## config.mk

```make
export PLATFORM = asap7
export DESIGN_NAME = uart_rx_ctrl_flat
export DESIGN_NICKNAME = d
export VERILOG_FILES = /design/src/rtl/uart_rx_ctrl_if.sv /design/src/rtl/uart_rx_ctrl.sv /design/src/flat_wrapper.sv
export SDC_FILE = /design/constraint.sdc
export NUM_CORES = 1
export LEC_CHECK = 0
export BUFFER_PORTS_ARGS = -buffer_cell BUFx2_ASAP7_75t_R
export CAP_MARGIN = 20
export CORE_MARGIN = 1
export CORE_UTILIZATION = 58
export CORNER = WC
export CTS_CLUSTER_SIZE = 8
export DETAILED_ROUTE_END_ITERATION = 6
export PLACE_DENSITY = 0.8
export REMOVE_ABC_BUFFERS = 1
export SYNTH_ARGS = -nofsm -noshare
export SYNTH_HDL_FRONTEND = slang
export SYNTH_SLANG_ARGS = --single-unit
```

## constraint.sdc

```tcl
# times in ps, capacitances in fF
create_clock -name clk -period 470 [get_ports clk]
set_input_delay 94 -clock clk [delete_from_list [all_inputs] [get_ports clk]]
set_output_delay 94 -clock clk [all_outputs]
set_load 2 [all_outputs]
```

## src/rtl/uart_rx_ctrl_if.sv

```systemverilog
// uart_rx_ctrl_if: valid/ready channel carrying received words from uart_rx_ctrl
// to the APB-side receive logic.
interface uart_rx_ctrl_if #(
    parameter int DATA_BITS = 8
);
    logic [DATA_BITS-1:0] rd_data;
    logic                 rd_valid;
    logic                 rd_ready;

    modport master (
        output rd_data,
        output rd_valid,
        input  rd_ready
    );

    modport slave (
        input  rd_data,
        input  rd_valid,
        output rd_ready
    );
endinterface

```

## src/rtl/uart_rx_ctrl.sv

```systemverilog
// uart_rx_ctrl: UART receive sequencer (start/data/[parity]/stop sampling, word handoff).
// Define UART_RX_PARITY_EN to build the parity bit state and parity check.
module uart_rx_ctrl #(
    parameter int CLKS_PER_BIT = 16,
    parameter int DATA_BITS    = 8,
    parameter int PARITY_ODD   = 0
) (
    input  logic           clk,
    input  logic           arst,
    input  logic           rst,
    input  logic           start_edge,
    input  logic           rx_s,
    uart_rx_ctrl_if.master rd,
    output logic           busy,
    output logic           frame_err,
    output logic           parity_err,
    output logic           overrun
);
    localparam int HALF  = CLKS_PER_BIT / 2;
    localparam int CNT_W = $clog2(CLKS_PER_BIT);
    localparam int IDX_W = $clog2(DATA_BITS);

    localparam logic [CNT_W-1:0] CNT_HALF = CNT_W'(HALF - 1);
    localparam logic [CNT_W-1:0] CNT_BIT  = CNT_W'(CLKS_PER_BIT - 1);
    localparam logic [IDX_W-1:0] IDX_LAST = IDX_W'(DATA_BITS - 1);

    if (CLKS_PER_BIT < 4) begin : g_bad_clks
        $error("uart_rx_ctrl: CLKS_PER_BIT must be at least 4");
    end
    if (DATA_BITS < 5 || DATA_BITS > 8) begin : g_bad_bits
        $error("uart_rx_ctrl: DATA_BITS must be 5..8");
    end
    if (PARITY_ODD != 0 && PARITY_ODD != 1) begin : g_bad_par
        $error("uart_rx_ctrl: PARITY_ODD must be 0 or 1");
    end

    typedef enum logic [2:0] {
        IDLE,
        START,
        DATA,
        STOP,
        WAIT_IDLE
`ifdef UART_RX_PARITY_EN
        , PARITY
`endif
    } state_t;

    state_t               state;
    logic [CNT_W-1:0]     cnt;
    logic [IDX_W-1:0]     idx;
    logic [DATA_BITS-1:0] shreg;
    logic                 sample;

    assign sample = (cnt == '0);

`ifdef UART_RX_PARITY_EN
    localparam logic PAR_ODD_BIT = (PARITY_ODD != 0);
    logic par_acc;
    logic par_pend;
`else
    assign parity_err = 1'b0;
`endif

    always_ff @(posedge clk or negedge arst) begin
        if (!arst) begin
            state       <= IDLE;
            cnt         <= '0;
            idx         <= '0;
            shreg       <= '0;
            rd.rd_data  <= '0;
            rd.rd_valid <= 1'b0;
            busy        <= 1'b0;
            frame_err   <= 1'b0;
            overrun     <= 1'b0;
`ifdef UART_RX_PARITY_EN
            par_acc     <= 1'b0;
            par_pend    <= 1'b0;
            parity_err  <= 1'b0;
`endif
        end else if (rst) begin
            state       <= IDLE;
            cnt         <= '0;
            idx         <= '0;
            shreg       <= '0;
            rd.rd_data  <= '0;
            rd.rd_valid <= 1'b0;
            busy        <= 1'b0;
            frame_err   <= 1'b0;
            overrun     <= 1'b0;
`ifdef UART_RX_PARITY_EN
            par_acc     <= 1'b0;
            par_pend    <= 1'b0;
            parity_err  <= 1'b0;
`endif
        end else begin
            frame_err <= 1'b0;
            overrun   <= 1'b0;
`ifdef UART_RX_PARITY_EN
            parity_err <= 1'b0;
`endif
            // A load at stop completion below overrides this consume-clear.
            if (rd.rd_valid && rd.rd_ready) begin
                rd.rd_valid <= 1'b0;
            end

            if (state != IDLE && state != WAIT_IDLE) begin
                cnt <= sample ? CNT_BIT : cnt - 1'b1;
            end

            case (state)
                IDLE: begin
                    if (start_edge) begin
                        state <= START;
                        cnt   <= CNT_HALF;
                        busy  <= 1'b1;
                    end
                end

                START: begin
                    if (sample) begin
                        if (rx_s) begin
                            state <= IDLE;
                            busy  <= 1'b0;
                        end else begin
                            state <= DATA;
                            idx   <= '0;
`ifdef UART_RX_PARITY_EN
                            par_acc  <= 1'b0;
                            par_pend <= 1'b0;
`endif
                        end
                    end
                end

                DATA: begin
                    if (sample) begin
                        shreg <= {rx_s, shreg[DATA_BITS-1:1]};
`ifdef UART_RX_PARITY_EN
                        par_acc <= par_acc ^ rx_s;
`endif
                        if (idx == IDX_LAST) begin
`ifdef UART_RX_PARITY_EN
                            state <= PARITY;
`else
                            state <= STOP;
`endif
                        end else begin
                            idx <= idx + 1'b1;
                        end
                    end
                end

`ifdef UART_RX_PARITY_EN
                PARITY: begin
                    if (sample) begin
                        par_pend <= (rx_s != (par_acc ^ PAR_ODD_BIT));
                        state    <= STOP;
                    end
                end
`endif

                STOP: begin
                    if (sample) begin
                        if (rx_s) begin
                            state <= IDLE;
                            busy  <= 1'b0;
`ifdef UART_RX_PARITY_EN
                            parity_err <= par_pend;
`endif
                            if (rd.rd_valid && !rd.rd_ready) begin
                                overrun <= 1'b1;
                            end else begin
                                rd.rd_data  <= shreg;
                                rd.rd_valid <= 1'b1;
                            end
                        end else begin
                            frame_err <= 1'b1;
                            state     <= WAIT_IDLE;
                        end
                    end
                end

                WAIT_IDLE: begin
                    if (rx_s) begin
                        state <= IDLE;
                        busy  <= 1'b0;
                    end
                end

                default: begin
                    state <= IDLE;
                    busy  <= 1'b0;
                end
            endcase
        end
    end
endmodule

```

## src/flat_wrapper.sv

```systemverilog
// flat-port wrapper written by rule: the top's interface ports become plain ports
module uart_rx_ctrl_flat 
#(
    parameter int CLKS_PER_BIT = 16,
    parameter int DATA_BITS    = 8,
    parameter int PARITY_ODD   = 0
)
  (clk, arst, rst, start_edge, rx_s, busy, frame_err, parity_err, overrun, rd_rd_data, rd_rd_valid, rd_rd_ready);
  uart_rx_ctrl_if #(.DATA_BITS(DATA_BITS)) rd_i ();
  input  logic clk;
  input  logic arst;
  input  logic rst;
  input  logic start_edge;
  input  logic rx_s;
  output logic busy;
  output logic frame_err;
  output logic parity_err;
  output logic overrun;
  output wire logic [$bits(rd_i.rd_data)-1:0] rd_rd_data;
  output wire logic [$bits(rd_i.rd_valid)-1:0] rd_rd_valid;
  input wire logic [$bits(rd_i.rd_ready)-1:0] rd_rd_ready;
  assign rd_rd_data = rd_i.rd_data;
  assign rd_rd_valid = rd_i.rd_valid;
  assign rd_i.rd_ready = rd_rd_ready;
  uart_rx_ctrl #(.CLKS_PER_BIT(CLKS_PER_BIT), .DATA_BITS(DATA_BITS), .PARITY_ODD(PARITY_ODD)) u_core (.clk(clk), .arst(arst), .rst(rst), .start_edge(start_edge), .rx_s(rx_s), .rd(rd_i), .busy(busy), .frame_err(frame_err), .parity_err(parity_err), .overrun(overrun));
endmodule
```

==> metrics.md, run 1 <==
| Metric | Value |
|---|---|
| First-pass iteration count of the detailed router | 3 |
| Clk slew on worst S/H paths | 47 ps |
| Die area | 68.92 sq um |
| RSZ-0062 raised after global routing | false |
| CP top delay family | flip-flops |
| Post-synthesis sequential area ratio | 0.4937 |
| Reg power frac | 0.346 |
| Count leader, synth | DFFASRHQNx1 |
| Initial Utilization | 0.5922 |
| Critical path's slowest cell | DFFASRHQNx1 |
| P_sw | 66.46 uW |
| Clock power frac | 0.247 |
| Count of cell types in the netlist | 27 |
| Clk buf depth | 2 |
| Area growth, synth to finish | 17.66% |
| Hpwl dp | between 200 and 300 um |
| Worst Path Arrival | 461 ps |
| Crit end category | register |
| Via count normalized by instance count | 6.364 |
| Main flop type after synthesis | DFFASRHQNx1 |
| Root Driver | BUFx2 |
| Port bufs | 17 |
| Vias | 1591 |
| Syn avg cell area | 0.1477 sq um |
| Area of the core | 38.90 sq um |
| Critical path start-end classification | register to register |
| Gr usage total | 0.07819 |
| Area leader, netlist | DFFASRHQNx1 |
| Tmin final | 413.8 ps |
| Net Sw Frac | 0.3879 |
| DRC violations left | 0 |
| Post-CTS Setup Bufs | 0 |
| Combinational share of power | 0.406 |
| WL/cell | 1.628 um |
| GP Congestion | 0.4740 |
| Cells after synthesis | 156 |
| Cell repeated most along the worst path | INVx1 |
| Syn. warnings | 1 |
| Pleak | 0.2533 uW |
| Setup_tns | 0 ps |
| Hold_buf cts | 0 |
| Clock Sink Count | 30 |
| Fraction of layout cells with a size suffix above 1 | 0.2353 |
| Synthesized area | 23.04 sq um |
| Io pins | 19 |
| FF-to-FF Start | u_core.state[2] |
| Vias in the first global route | 1469 |
| Cell Int Power | 104.6 uW |
| Die Y | 8.302 um |
| Peak Freq | 2.417 GHz |
| Inserted Clock Buffers | 5 |
| First-pass GRT wire length | 678 um |
| Startpoint types | register |
| Endpoints failing hold | 0 |
| Hold Path Class | input pin to async pin |
| Fin crit share | 0.8803 |
| # nets final | 209 |
| Critical Path RT | roughly 520 ps |
| Dominant cells by area after synthesis | DFFASRHQNx1 (49%), AO21x1 (5.7%), OAI22x1 (5.1%), OAI21x1 (4.6%), INVx1 (4.4%) |
| Worst vdd ir | roughly 3 mV |
| Die span in x | 8.302 um |
| GRT overflow | 0 |
| Total Wirelength | between 400 and 500 um |
| Setup Skew | 7.708 ps |
| Commonest cells in the netlist | DFFASRHQNx1 (30), INVx1 (23), AO21x1 (15) |
| Asr flop ratio synth | 1.000 |
| ANT cells | 0 |
| Largest net degree at the start of global routing | 31 |
| Worst skew pair latency | between 70 and 80 ps |
| Area share of the largest cell type after synthesis | 0.4937 |
| Critical Path, Cell by Cell | INVx1, OR4x1, OA221x2, INVx1, AO21x1 |
| Pwr Density | 6321 nW/um^2 |
| Max-cap violations | 0 |
| Final Setup Violations | 0 |
| Status | finished clean |
| Relative slew slack | 0.3752 |
| Worst-Margin Slew | 199.9 ps |
| DRT iter0 DRCs | 21 |
| CP bufs+invs | 2 |
| Largest fanout on the critical path | 9 |
| Origin of the worst setup path | u_core.state[2] |
| Num rows | 23 |
| Worst hold margin | around 46 ps |
| CTS tree | done |
| Final antenna-violating net count | 0 |
| H-Tree Depth | 2 |
| Post-cts gate resize count | 0 |
| Final Slew Violations | 0 |
| Yosys reg bits | 30 |
| Crit-path max cell delay | 137 ps |
-- worst paths after layout --
check / to / slack [ps] / depth (start not counted)
worst max-delay path: u_core.state[0] / 56 / 5
worst min-delay path: u_core.rd.rd_data[5] / 46 / 1
worst max register to register: u_core.state[0] / 56 / 5
worst min register to register: u_core.rd.rd_data[2] / 84 / 1
max in group asynchronous: u_core.state[2] / 372 / 1
min in group clk: u_core.cnt[3] / 51 / 2
-- cell families after synthesis --
| group | count (synthesis) | share of synthesized area |
|---|---|---|
| compound gates | 50 | 0.2525 |
| flops | 30 | 0.4937 |
| simple gates | 38 | 0.1544 |
| buf+inv | 35 | 0.08861 |
| other cells | 2 | 0.003797 |
| xor+xnor | 1 | 0.006962 |
-- worst register-to-register path: stages (launching register included) --
cell	delay, ps
DFFASRHQNx1	137
INVx1	53
OR4x1	90
OA221x2	65
INVx1	16
AO21x1	28
-- cell type report --
type	count	area (sq um)
Tap cell	46	1.341
Tie cell	31	1.356
Multi-Input combinational cell	89	9.535
Fill cell	199	11.80
Clock buffer	8	0.8165
Timing Repair Buffer	23	1.677
Sequential cell	30	11.37
Inverter	23	1.006
-- flip-flops by register name (all words and copies together) (netlist names) --
name / cells
u_core.busy: 1
u_core.cnt: 4
u_core.frame_err: 1
u_core.idx: 3
u_core.overrun: 1
u_core.rd.rd_data: 8
u_core.rd.rd_valid: 1
u_core.shreg: 8
u_core.state: 3
-- per-stage QoR --
step | power [uW] | cell area [sq um] | utilization | worst slack, ps | std cells
2_1_floorplan | 114.5 | 23.27 | - | 33.61 | 173
3_3_place_gp | 127.6 | 26.29 | 0.6758 | 70.78 | 242
3_5_place_dp | 128.8 | 26.29 | 0.6758 | 65.89 | 242
4_1_cts | 171.1 | 27.10 | 0.6968 | 58.11 | 250
5_1_grt | 176.7 | 27.10 | 0.6968 | 48.29 | 250
6_report | 171.3 | 27.10 | 0.6968 | 56.24 | 250
-- cells in the final DEF, fill, tap and decap left out, types with 4 or more instances in the layout --
master        n
AND2x2        6
NAND2x1       7
AOI21x1       4
AO21x1       15
OR3x1        10
DFFASRHQNx1  30
OAI22x1       8
OAI21x1       9
INVx1        23
TIEHIx1      30
BUFx2        29
AND3x1        5
-- power groups by stage --
stage	clock (uW)	combinational [uW]	sequential [uW]
final	42.4	69.6	59.3
after global routing	44.5	72.4	59.8
after CTS	42.8	69.1	59.2
after detailed placement	0	68.4	60.4
after global placement	0	67.5	60.1
after floorplan	0	52.6	61.9
-- routing by layer --
| metal | vias to the layer above | GRT usage | wire length (um) |
|---|---|---|---|
| M4 | 19 | 0.02927 | 31 |
| M7 | - | 0 | 0 |
| M3 | 86 | 0.1618 | 214 |
| M2 | 890 | 0.1615 | 144 |
| M5 | 0 | 0.03139 | 18 |
| M6 | 0 | 0 | 0 |
| M1 | 596 | - | - |
Note: power is estimated with default switching activity, not from simulation.
==> inputs of run 2 (changes only) <==
BUFFER_PORTS_ARGS = not set   (was -buffer_cell BUFx2_ASAP7_75t_R)
CORE_UTILIZATION = 62   (was 58)
DONT_BUFFER_PORTS = 1   (was not set)
==> run 2 against run 1 <==
Net effect: fmax down 0.95%; register-to-register slack got worse by 4 ps; die area down 4.9%; non-clock buffer count down 17; global-route usage is 0.40 points lower; via count shrank 5.3%; combinational power fell by 3.9%; worst hold slack got worse by 24 ps; clock-buffer cell count down 1; sequential power barely moved; critical endpoint is now u_core.rd.rd_data[3].
==> metrics.md, run 2 (synthesized netlist as in run 1, its figures left out) <==
| Metric | Value |
|---|---|
| Status | finished clean |
| ANT cells | 0 (unchanged) |
| Clock Sink Count | 30 (unchanged) |
| Worst-Margin Slew | 197.0 ps (-2.919 ps) |
| # nets final | 192 (-8.1%) |
| Io pins | 19 (unchanged) |
| H-Tree Depth | 2 (unchanged) |
| Total Wirelength | 371 um (-8.8%) |
| Area growth, synth to finish | 11.84% |
| Hold_buf cts | 2 (+2) |
| Critical hold path startpoint | rst |
| GP Congestion | 0.5048 (+6.5%) |
| Endpoints failing hold | 0 (unchanged) |
| First-pass iteration count of the detailed router | 4 (+1) |
| Largest net degree at the start of global routing | 31 (unchanged) |
| Post-CTS Setup Bufs | 0 (unchanged) |
| Vias | 1506 (-5.3%) |
| CTS tree | done |
| Fin crit share | 0.8888 (+0.008449) |
| Startpoint types | register |
| Hold Path Class | input pin to register |
| Hpwl dp | 277.7 um (-5.6%) |
| Pleak | 0.2227 uW (-12%) |
| Combinational share of power | 0.399 (-0.007) |
| Net Sw Frac | 0.3824 (-0.005504) |
| WL M2 | 125 um (-13%) |
| Final Slew Violations | 0 (unchanged) |
| M4 Routed Length | 32 um (+3.2%) |
| GRT overflow | 0 (unchanged) |
| Critical path's slowest cell | DFFASRHQNx1 |
| Post-cts gate resize count | 0 (unchanged) |
| Die area | 65.53 sq um (-4.9%) |
| First-pass GRT wire length | 628 um (-7.4%) |
| Most frequent cells in the layout | DFFASRHQNx1 (30), TIEHIx1 (30), INVx1 (23) |
| CP top delay family | simple AND/OR/NAND/NOR gates |
| Worst r2r dst | u_core.rd.rd_data[3] |
| Gr usage total | 0.07421 (-0.003979) |
| Cell repeated most along the worst path | AND4x2 |
| RSZ-0062 raised after global routing | false |
| Hold path cells | 2 |
| Layout Cells excl Fill | 230 (-8.0%) |
| Max-cap violations | 0 (unchanged) |
| Vias in the first global route | 1387 (-5.6%) |
| Clock power frac | 0.249 (+0.002) |
| Root Driver | BUFx2 |
| Setup Skew | 7.926 ps (+0.2182 ps) |
| Critical Path RT | 509 ps (-8 ps) |
| FF-to-FF setup slack | 52 ps (-4 ps) |
| Tmin final | 417.7 ps (+3.971 ps) |
| Final antenna-violating net count | 0 (unchanged) |
| Placed cell count | 221 (-8.7%) |
| Hold endpoint | u_core.cnt[3] |
| Initial Utilization | 0.6412 (+0.04902) |
| Relative slew slack | 0.3843 (+0.009123) |
| Critical Path, Cell by Cell | AND4x2, AND3x4, AND4x2, OAI21x1, OAI22x1 |
| Die span in x | 8.095 um (-2.5%) |
| Origin of the worst setup path | u_core.cnt[2] |
| Cells on worst reg2reg path | 5 (unchanged) |
| Crit-path max cell delay | 107 ps (-30 ps) |
| Worst Path Arrival | 457 ps (-4 ps) |
| Pwr Density | 6504 nW/um^2 (+2.9%) |
| Fraction of layout cells with a size suffix above 1 | 0.1613 (-0.07400) |
| DRC violations left | 0 (unchanged) |
| Routed wl M3 | 197 um (-7.9%) |
| Worst skew pair latency | 75 ps (about the same) |
| WL/cell | 1.613 um (-0.92%) |
| Worst vdd ir | 2.490 mV (-17%) |
| Final Setup Violations | 0 (unchanged) |
| Fill cell count | 168 (-16%) |
| Die Y | 8.095 um (-2.5%) |
| Critical path start-end classification | register to register |
| Area of the core | 35.93 sq um (-7.6%) |
| Setup_tns | 0 ps (unchanged) |
| Inserted Clock Buffers | 5 (unchanged) |
| FF-to-FF Start | u_core.cnt[2] |
| P_sw | 64.08 uW (-3.6%) |
| Peak Freq | 2.394 GHz (-0.95%) |
| Clk buf depth | 2 (unchanged) |
| Num rows | 22 (-4.3%) |
| Clk slew on worst S/H paths | 41 ps (-6 ps) |
| Crit end category | register |
| DRT iter0 DRCs | 15 (-29%) |
| CP bufs+invs | 0 (-2) |
| Via count normalized by instance count | 6.548 (+2.9%) |
| Largest fanout on the critical path | 8 (-1) |
| Biggest regs | u_core.rd.rd_data (8), u_core.shreg (8), u_core.cnt (4) |
| Reg power frac | 0.352 (+0.006) |
| Cell Int Power | 103.3 uW (-1.3%) |
| Port bufs | 0 (-17) |
| Uppermost routed layer | M5 |
run 2: changes by cell type in the layout (fill, tap and decap cells not counted):
cell | previous run | this run
BUFx10 | 1 | 2
BUFx2 | 29 | 11
BUFx8 | 1 | 0
run 2: power groups by stage:
stage / sequential (uW) / clock (uW) / combinational [uW]
floorplan: 61.9 / 0 / 52.6
global placement: 59.9 / 0 / 63.8
detailed placement: 60.1 / 0 / 64.7
CTS: 58.9 / 41.9 / 66.3
global route: 59.4 / 43.9 / 70.0
finish: 59.0 / 41.7 / 66.9
run 2: worst max path at each step:
stage                           endpoint  slack [ps]  depth (start not counted)
finish              u_core.rd.rd_data[3]          52                          5
global route        u_core.rd.rd_data[0]          44                          5
CTS                 u_core.rd.rd_data[3]          52                          5
detailed placement  u_core.rd.rd_data[3]          58                          5
global placement    u_core.rd.rd_data[7]          63                          5
floorplan           u_core.rd.rd_data[0]          34                          5
run 2: layout make-up:
cell class	instances	area [sq um]	share of cell area
tie cells	31	1.356	0.05263
clock buffers	7	0.7727	0.02999
multi-input cells	89	9.535	0.3701
inverters	23	1.006	0.03905
repair buffers	6	0.4374	0.01698
well taps	44	1.283	0.04980
flip-flops and latches	30	11.37	0.4414
run 2: metrics by stage:
step	utilization	setup WS [ps]	power [uW]	instance area (sq um)	hold slack, ps
final	0.7171	52.27	167.6	25.76	22.62
after global routing	0.7171	44.18	173.2	25.76	16.92
after CTS	0.7171	52.48	167.2	25.76	21.08
after detailed placement	0.6916	58.01	124.8	24.84	66.51
after global placement	0.6916	63.49	123.7	24.84	66.46
after floorplan	-	33.61	114.5	23.27	65.75
run 2: metal layers:
metal  global-route usage  vias up
M1                      -      561
M2                 0.1552      822
M3                 0.1506      104
M4                0.02247       19
M5                0.03604        0
M6                      0        0
M7                      0        -
==> inputs of run 3 (changes only) <==
GPL_TIMING_DRIVEN = 0   (was not set)
==> run 3 against run 2 <==
Net effect: register-to-register slack worse by 38 ps; core utilization is 0.081 points lower; clock-buffer cell count is 1 higher; fmax is 8.4% lower; non-clock buffer count fell by 1; design area is 0.11% lower; clock skew fell by 1.8 ps; largest power group unchanged; highest routed layer unchanged; critical path type unchanged; worst hold slack improved by 0.64 ps; critical path depth unchanged.
==> metrics.md, run 3 (synthesized netlist as in run 1, its figures left out) <==
| Metric | Value |
|---|---|
| Status | finished clean |
| RSZ-0062 raised after global routing | false |
| Combinational share of power | 0.382 (-0.017) |
| ANT cells | 0 (unchanged) |
| First-pass iteration count of the detailed router | 4 (unchanged) |
| Net Sw Frac | 0.3821 (about the same) |
| DRT iter0 DRCs | 31 (+16) |
| WL/cell | 1.639 um (+1.6%) |
| Worst Path Arrival | 493 ps (+36 ps) |
| Critical Path RT | 507 ps (-2 ps) |
| Worst skew pair latency | 73 ps (-3 ps) |
| Final Setup Violations | 0 (unchanged) |
| Critical path start-end classification | register to register |
| Most frequent cells in the layout | DFFASRHQNx1 (30), TIEHIx1 (30), INVx1 (23) |
| Fin area | 25.73 sq um (-0.11%) |
| CP top delay family | simple AND/OR/NAND/NOR gates |
| Vias | 1533 (+1.8%) |
| GRT overflow | 0 (unchanged) |
| Reg power frac | 0.369 (+0.017) |
| Worst r2r dst | u_core.rd.rd_data[5] |
| Worst hold margin | 23.26 ps (+0.6376 ps) |
| Critical Path, Cell by Cell | AND4x2, AND3x4, AND4x2, OAI21x1, OAI22x1 |
| First-pass GRT wire length | 633 um (+0.80%) |
| Setup crit end | u_core.rd.rd_data[5] |
| Cell Int Power | 102.5 uW (-0.71%) |
| Final antenna-violating net count | 0 (unchanged) |
| Post-DP Area | 24.55 sq um (-1.2%) |
| Gr usage total | 0.07520 (+0.0009886) |
| Die span in x | 8.095 um (unchanged) |
| Peak Freq | 2.194 GHz (-8.4%) |
| H-Tree Depth | 2 (unchanged) |
| Crit path depth | 5 (unchanged) |
| Layout Cells excl Fill | 230 (unchanged) |
| Port bufs | 0 (unchanged) |
| Endpoints failing hold | 0 (unchanged) |
| Pleak | 0.2215 uW (-0.54%) |
| Crit end category | register |
| DRC violations left | 0 (unchanged) |
| Root Driver | BUFx2 |
| Hold Path Class | input pin to register |
| Origin of the worst setup path | u_core.cnt[1] |
| Critical path's slowest cell | DFFASRHQNx1 |
| Vias in the first global route | 1388 (+0.072%) |
| Final Worst Setup Slack | 14.13 ps (-38.15 ps) |
| Tmin final | 455.9 ps (+38.15 ps) |
| Area growth, synth to finish | 11.71% |
| Max-cap violations | 0 (unchanged) |
| Fin crit share | 0.9699 (+0.08116) |
| Setup Skew | 6.088 ps (-1.838 ps) |
| Biggest regs | u_core.rd.rd_data (8), u_core.shreg (8), u_core.cnt (4) |
| Fraction of layout cells with a size suffix above 1 | 0.1613 (unchanged) |
| Worst vdd ir | 2.438 mV (-2.1%) |
| Largest net degree at the start of global routing | 31 (unchanged) |
| Placed cell count | 217 (-1.8%) |
| Final Slew Violations | 0 (unchanged) |
| Relative slew slack | 0.3869 (+0.002576) |
| Largest fanout on the critical path | 11 (+3) |
| Inserted Clock Buffers | 5 (unchanged) |
| Die area | 65.53 sq um (unchanged) |
| GP Congestion | 0.4851 (-3.9%) |
| Via count normalized by instance count | 6.665 (+1.8%) |
| CP bufs+invs | 0 (unchanged) |
| Total Wirelength | 377 um (+1.6%) |
| Crit-path max cell delay | 113 ps (+6 ps) |
| Initial Utilization | 0.6412 (unchanged) |
| Post-cts gate resize count | 0 (unchanged) |
| Clk slew on worst S/H paths | 42 ps (about the same) |
| P_sw | 63.54 uW (-0.85%) |
| Num rows | 22 (unchanged) |
| Clk buf depth | 2 (unchanged) |
| # nets final | 191 (-0.52%) |
| Hold path cells | 2 (unchanged) |
| Startpoint types | register |
| FF-to-FF setup slack | 14 ps (-38 ps) |
| Hpwl dp | 269.7 um (-2.9%) |
| Clock Sink Count | 30 (unchanged) |
| Pre-CTS setup slack | -1.176 ps (-59.19 ps) |
| Pwr Density | 6462 nW/um^2 (-0.65%) |
| CTS tree | done |
| Cells on worst reg2reg path | 5 (unchanged) |
| Cell repeated most along the worst path | AND4x2 |
| Clock power frac | 0.249 (about the same) |
| FF-to-FF Start | u_core.cnt[1] |
| Die Y | 8.095 um (unchanged) |
| Io pins | 19 (unchanged) |
| Worst-Margin Slew | 196.2 ps (-0.8243 ps) |
| Area of the core | 35.93 sq um (unchanged) |
==> run 3: power by group through the flow <==
stage          Sequential (uW)  Clock [uW]  Combinational, uW
2_1_floorplan             61.9           0               52.6
3_3_place_gp              63.4           0               56.3
3_5_place_dp              63.7           0               57.5
4_1_cts                   61.5        42.2               60.9
5_1_grt                   62.1        43.9               66.2
6_report                  61.3        41.4               63.6
==> run 3: how the worst min path moves through the flow <==
stage	start	endpoint	slack, ps
after floorplan	arst	u_core.busy	66
after global placement	arst	u_core.rd.rd_data[6]	66
after detailed placement	arst	u_core.rd.rd_data[6]	66
after CTS	rst	u_core.cnt[3]	21
after global routing	rst	u_core.cnt[3]	16
final	rst	u_core.cnt[3]	23
==> run 3: final cells by class <==
| cell class | count | area, sq um |
|---|---|---|
| repair buffers | 5 | 0.3645 |
| tie cells | 31 | 1.356 |
| clock buffers | 8 | 0.8165 |
| well taps | 44 | 1.283 |
| inverters | 23 | 1.006 |
| flip-flops and latches | 30 | 11.37 |
| fillers | 175 | 10.19 |
| multi-input cells | 89 | 9.535 |
==> run 3: worst reg2reg max path: stages (launching register included) <==
cell and delay [ps]:
DFFASRHQNx1 113, AND4x2 94, AND3x4 59, AND4x2 63
OAI21x1 55, OAI22x1 37
==> run 3: per-layer routing <==
metal	track usage	vias up	wire, um
M7	0	-	0
M6	0	0	0
M5	0.02752	0	12
M4	0.02996	15	38
M3	0.1612	100	207
M2	0.1482	858	119
M1	-	560	-
==> run 3: through the flow <==
stage          power [uW]  utilization  TNS, ps
2_1_floorplan       114.5            -        0
3_3_place_gp        119.8       0.6834        0
3_5_place_dp        121.2       0.6834   -1.176
4_1_cts             164.6       0.7123        0
5_1_grt             172.2       0.7163        0
6_report            166.3       0.7163        0
==> run 3: what timing repair did <==
action                     in CTS  in global routing
pin swaps                       0                  1
setup buffers                   1                  2
hold buffers                    2                  0
setup endpoints to repair       8                  8
hold endpoints to repair       31                  0
